`src/rtl/dotp_pkg.sv`:
```
// Shared constants and elaboration-time helpers for the pipelined dot-product unit.
package dotp_pkg;

  localparam int DOTP_LATENCY = 3;

  // Bit offset of lane `lane` inside a flattened LANES*WIDTH operand bus.
  function automatic int dotp_lane_lsb(input int lane, input int width);
    return lane * width;
  endfunction

  // Ceiling log2; LANES=1 yields depth 0 (no adder levels).
  function automatic int dotp_log2(input int value);
    int depth = 0;
    while ((1 << depth) < value) depth++;
    return depth;
  endfunction

endpackage

```
`src/rtl/dotp_adder_tree.sv`:
```
// Combinational pairwise modulo-2^WIDTH reduction of LANES terms to one sum.
module dotp_adder_tree
  import dotp_pkg::*;
#(
  parameter int WIDTH = 32,
  parameter int LANES = 2
) (
  input  logic [LANES*WIDTH-1:0] i_terms,
  output logic [WIDTH-1:0]       o_sum
);

  localparam int DEPTH = dotp_log2(LANES);

  if (LANES < 1 || LANES > 16 || LANES != (1 << DEPTH)) begin : g_bad_lanes
    $error("dotp_adder_tree: LANES must be a power of two between 1 and 16");
  end

  // Level l holds LANES>>l partial sums; level DEPTH is the single root.
  for (genvar l = 0; l <= DEPTH; l++) begin : g_lvl
    logic [WIDTH-1:0] w_sum [LANES >> l];
    if (l == 0) begin : g_leaf
      for (genvar i = 0; i < LANES; i++) begin : g_in
        assign w_sum[i] = i_terms[dotp_lane_lsb(i, WIDTH) +: WIDTH];
      end
    end else begin : g_add
      for (genvar i = 0; i < (LANES >> l); i++) begin : g_pair
        assign w_sum[i] = g_lvl[l-1].w_sum[2*i] + g_lvl[l-1].w_sum[2*i+1];
      end
    end
  end

  assign o_sum = g_lvl[DEPTH].w_sum[0];

endmodule

```
`src/rtl/pipelined_dot_product.sv`:
```
// Three-stage valid/ready multiply-accumulate pipeline: c = sum(a[i]*b[i]),
// optionally added to a running accumulator.
module pipelined_dot_product
  import dotp_pkg::*;
#(
  parameter int WIDTH = 32,
  parameter int LANES = 2
) (
  input  logic                   clk,
  input  logic                   reset,
  input  logic                   in_valid,
  output logic                   in_ready,
  input  logic [LANES*WIDTH-1:0] a,
  input  logic [LANES*WIDTH-1:0] b,
  input  logic                   acc_en,
  output logic                   out_valid,
  input  logic                   out_ready,
  output logic [WIDTH-1:0]       c
);

  localparam int S1 = 0;
  localparam int S2 = 1;
  localparam int S3 = 2;

  logic [DOTP_LATENCY-1:0] r_valid;
  logic [LANES*WIDTH-1:0]  r_s1_a;
  logic [LANES*WIDTH-1:0]  r_s1_b;
  logic                    r_s1_acc_en;
  logic [LANES*WIDTH-1:0]  r_s2_prod;
  logic                    r_s2_acc_en;
  logic [WIDTH-1:0]        r_c;
  logic [WIDTH-1:0]        r_acc;

  logic                    w_s3_load_ok;
  logic                    w_s2_moves;
  logic                    w_s2_load_ok;
  logic                    w_s1_moves;
  logic                    w_in_fire;
  logic [LANES*WIDTH-1:0]  w_prod;
  logic [WIDTH-1:0]        w_sum;
  logic [WIDTH-1:0]        w_result;

  // Ready ripples back from out_ready only; in_valid never reaches in_ready.
  assign w_s3_load_ok = !r_valid[S3] || out_ready;
  assign w_s2_moves   = r_valid[S2] && w_s3_load_ok;
  assign w_s2_load_ok = !r_valid[S2] || w_s2_moves;
  assign w_s1_moves   = r_valid[S1] && w_s2_load_ok;
  assign in_ready     = !r_valid[S1] || w_s1_moves;
  assign w_in_fire    = in_valid && in_ready;

  for (genvar i = 0; i < LANES; i++) begin : g_mul
    assign w_prod[dotp_lane_lsb(i, WIDTH) +: WIDTH] =
      r_s1_a[dotp_lane_lsb(i, WIDTH) +: WIDTH] * r_s1_b[dotp_lane_lsb(i, WIDTH) +: WIDTH];
  end

  dotp_adder_tree #(
    .WIDTH (WIDTH),
    .LANES (LANES)
  ) u_tree (
    .i_terms (r_s2_prod),
    .o_sum   (w_sum)
  );

  assign w_result = r_s2_acc_en ? (r_acc + w_sum) : w_sum;

  // NOTE: non-blocking assignments so each stage captures its neighbour's pre-edge value.
  always_ff @(posedge clk) begin
    if (reset) begin
      r_valid <= '0;
      r_c     <= '0;
      r_acc   <= '0;
    end else begin
      if (in_ready)     r_valid[S1] <= in_valid;
      if (w_s2_load_ok) r_valid[S2] <= r_valid[S1];
      if (w_s3_load_ok) r_valid[S3] <= r_valid[S2];
      if (w_s2_moves) begin
        r_c   <= w_result;
        r_acc <= w_result;
      end
    end
  end

  // NOTE: operand and product registers are qualified by their valid bits, so they carry no reset.
  always_ff @(posedge clk) begin
    if (w_in_fire) begin
      r_s1_a      <= a;
      r_s1_b      <= b;
      r_s1_acc_en <= acc_en;
    end
    if (w_s1_moves) begin
      r_s2_prod   <= w_prod;
      r_s2_acc_en <= r_s1_acc_en;
    end
  end

  assign out_valid = r_valid[S3];
  assign c         = r_c;

endmodule

```
`config.mk`:
```
export PLATFORM = asap7
export DESIGN_NAME = pipelined_dot_product
export DESIGN_NICKNAME = d
export VERILOG_FILES = /design/src/rtl/dotp_pkg.sv /design/src/rtl/dotp_adder_tree.sv /design/src/rtl/pipelined_dot_product.sv
export SDC_FILE = /design/constraint.sdc
export NUM_CORES = 2
export LEC_CHECK = 0
export ABC_CLOCK_PERIOD_IN_PS = 1180
export BUFFER_PORTS_ARGS = -buffer_cell BUFx2_ASAP7_75t_R
export CORE_MARGIN = 0.5
export CORE_UTILIZATION = 55
export CORNER = BC
export CTS_CLUSTER_DIAMETER = 30
export DETAILED_ROUTE_END_ITERATION = 8
export PLACE_DENSITY = 0.74
export SYNTH_ARGS = -nofsm -noshare
export SYNTH_HDL_FRONTEND = slang
export SYNTH_SLANG_ARGS = --single-unit
```
`constraint.sdc`:
```
# times in ps, capacitances in fF
create_clock -name clk -period 1180 [get_ports clk]
set_input_delay 177 -clock clk [delete_from_list [all_inputs] [get_ports clk]]
set_output_delay 177 -clock clk [all_outputs]
set_load 2 [all_outputs]
```
==> impl_metrics.toml <==
[floorplan]
core_area_um2 = 1160
row_count = 126
die_y_um = 35.1
num_io_pins = 167
die_x_um = 35.1
start_util = 0.553
dieArea_um2 = 1230

[cts]
cts_setup_buffers = 0
cts_hold_buffers = 0
cts_resized = 0
cts_buffers = 16
root_buffer = "BUFx8"
cts_tree = "built"
cts_num_sinks = 229
clk_latency_ps = 73
clkTransAtPathRegs_ps = 17
clockBufferDepth = 3
cts_max_level = 1

[timing]
skew_ps = 11.3
report.final.hold_viol_count = 0
fin_setup_tns_ps = 0
tightest_slew_ps = 235
drv_slew = 0
fin_crit_ps = 1028
slew_headroom = 0.264
rsz0062_at_grt = "false"
period_share = 0.871
max_freq_mhz = 973
setup_viol_count_final = 0

[worst_setup_path]
cp-end-kind = "register"
worst_ep_required_time_ps = 1238
slowest_stage = "DFFHQNx1"
r2r_cells = 35
r2r_slack_ps = 152
worst-path-max-fanout = 20
startpoint_type = "register"
arrival_ps = 1086
criticalPathCategory = "register to register"
cp_slowest_stage_delay_ps = 103
cp_common_cell = "FAx1"

[synthesis]
synth.most_common_cell = "INVx1"
synth_fa_ha_area_frac = 0.280
ys_types = 43
syn_area_um2 = 640
synth_compound_area_frac = 0.109
synthSimpleGateAreaFrac = 0.244
yosysTopAreaCellShare = 0.258
synth.net_count = 6756
yosysSeqAreaShare = 0.104
yosys-top-cells-area = "FAx1, NOR2x1, DFFHQNx1"
syn_avg_cell_area_um2 = 0.110
synthTopCellsByCount = "INVx1, NOR2x1, FAx1, BUFx2, XNOR2x2"
ys_ff_latch = 229
synthArstFlopShare = 0
synthFlopType = "DFFHQNx1"
yosys.area_share.xor_xnor = 0.123
yosysWarnings = 1
synth_comb_area_leader = "adder cells"
syn_inst = 5813
yosys.area.top_type = "FAx1"

[route]
drt_pass1_iterations = 4
viasPerCell = 7.13
drc_errors = 0
drt-initial-drc-count = 1189
drt_wl_total_mm = 13.5
wl_m4_mm = 1.81
wl_per_cell_um = 2.25
wl_m2_mm = 4.62
wl_m3_mm = 6.94
num_vias = 43000
ant_nets = 0

[place]
gp_congestion = 0.606
portBuffers = 166
dp_hpwl_mm = 11.0

[finish]
final_util = 0.561
syn2layout_area_growth_pct = 1.38
antenna_cells = 0
fin_nets = 6644
final_layout_size_suffix_gt1_frac = 0.232

[worst_hold_path]
whs_path_depth = 1
min_path_type = "register to register"

[status]
status = "finished clean"

[global_route]
grt_overflow_total = 0
grt_pass1_wl_mm = 21.4
grt_use_total = 0.135
grt_max_degree = 89
grt_pass1_vias = 41200

[flow_run]
maxCapViolCount = 0
[worst paths after layout]
check	from	endpoint
worst max-delay path	r_s1_a[34]	r_s2_prod[63]
worst min register to register	r_s2_prod[32]	r_s2_prod[32]
worst min-delay path	r_s2_prod[32]	r_s2_prod[32]
worst max register to register	r_s1_a[34]	r_s2_prod[63]
[critical path: cells and delay by family (launching register included)]
| kind | cells | cell delay, ps |
|---|---|---|
| compound gates | 14 | 296 |
| xor+xnor | 4 | 97 |
| fa+ha+maj | 9 | 326 |
| buf+inv | 3 | 40 |
| flops | 1 | 103 |
| simple gates | 5 | 147 |
[sequential cells by signal, indices dropped and copies added (netlist names)]
register / cells
r_s2_acc_en: 1
r_s1_acc_en: 1
r_s1_b: 64
r_s2_prod: 64
c: 32
r_s1_a: 64
r_valid: 3
[placed cells by master (no fill, tap or decap), types with 16 or more instances in the layout]
cell type,count
AO22x1,17
AO21x1,228
OR4x1,20
AND3x1,51
AO221x1,16
AO32x1,21
OA211x2,53
BUFx3,59
OR3x1,108
OAI21x1,26
BUFx2,166
INVx1,1429
AND2x2,97
MAJx2,105
XOR2x2,153
FAx1,810
DFFHQNx1,229
NAND2x1,103
OR2x2,156
AOI211x1,20
AOI21x1,38
OA21x2,129
NOR2x1,1222
XNOR2x2,332
[metrics by stage]
| step | cells | hold WS (ps) | setup WS, ps | area [µm²] |
|---|---|---|---|---|
| floorplan | 5813 | 37.6 | 174 | 640 |
| global placement | 5998 | 38.7 | 174 | 640 |
| detailed placement | 5998 | 39.3 | 157 | 640 |
| CTS | 6026 | 39.6 | 158 | 649 |
| global route | 6027 | 40.9 | 121 | 649 |
| finish | 6027 | 39.2 | 152 | 649 |
[per-layer routing]
layer	vias to the layer above	track usage	part of all wire
M7	-	0	0
M6	0	0	0
M5	2	0.0109	0.013
M4	162	0.0321	0.13
M3	3003	0.286	0.51
M2	24800	0.326	0.34
M1	15000	-	-
[logic make-up (layout without fill, tap and decap cells)]
| kind of cell | after synthesis | count (layout) |
|---|---|---|
| simple gates | 1776 | 1776 |
| flops | 229 | 229 |
| compound gates | 618 | 618 |
| xor+xnor | 490 | 490 |
| fa+ha+maj | 915 | 915 |
| buf+inv | 1785 | 1683 |
[layout make-up]
type | count | area [µm²]
fill | 6071 | 509
tap | 316 | 9.21
timing repair buffer | 226 | 17.6
clock inverter | 7 | 1.79
clock buffer | 21 | 6.77
inverter | 1429 | 62.5
multi-input combinational | 3799 | 484
sequential | 229 | 66.8
Power is not shown: default switching activity piles up to over one toggle a cycle in this logic, so the estimate is an artifact.
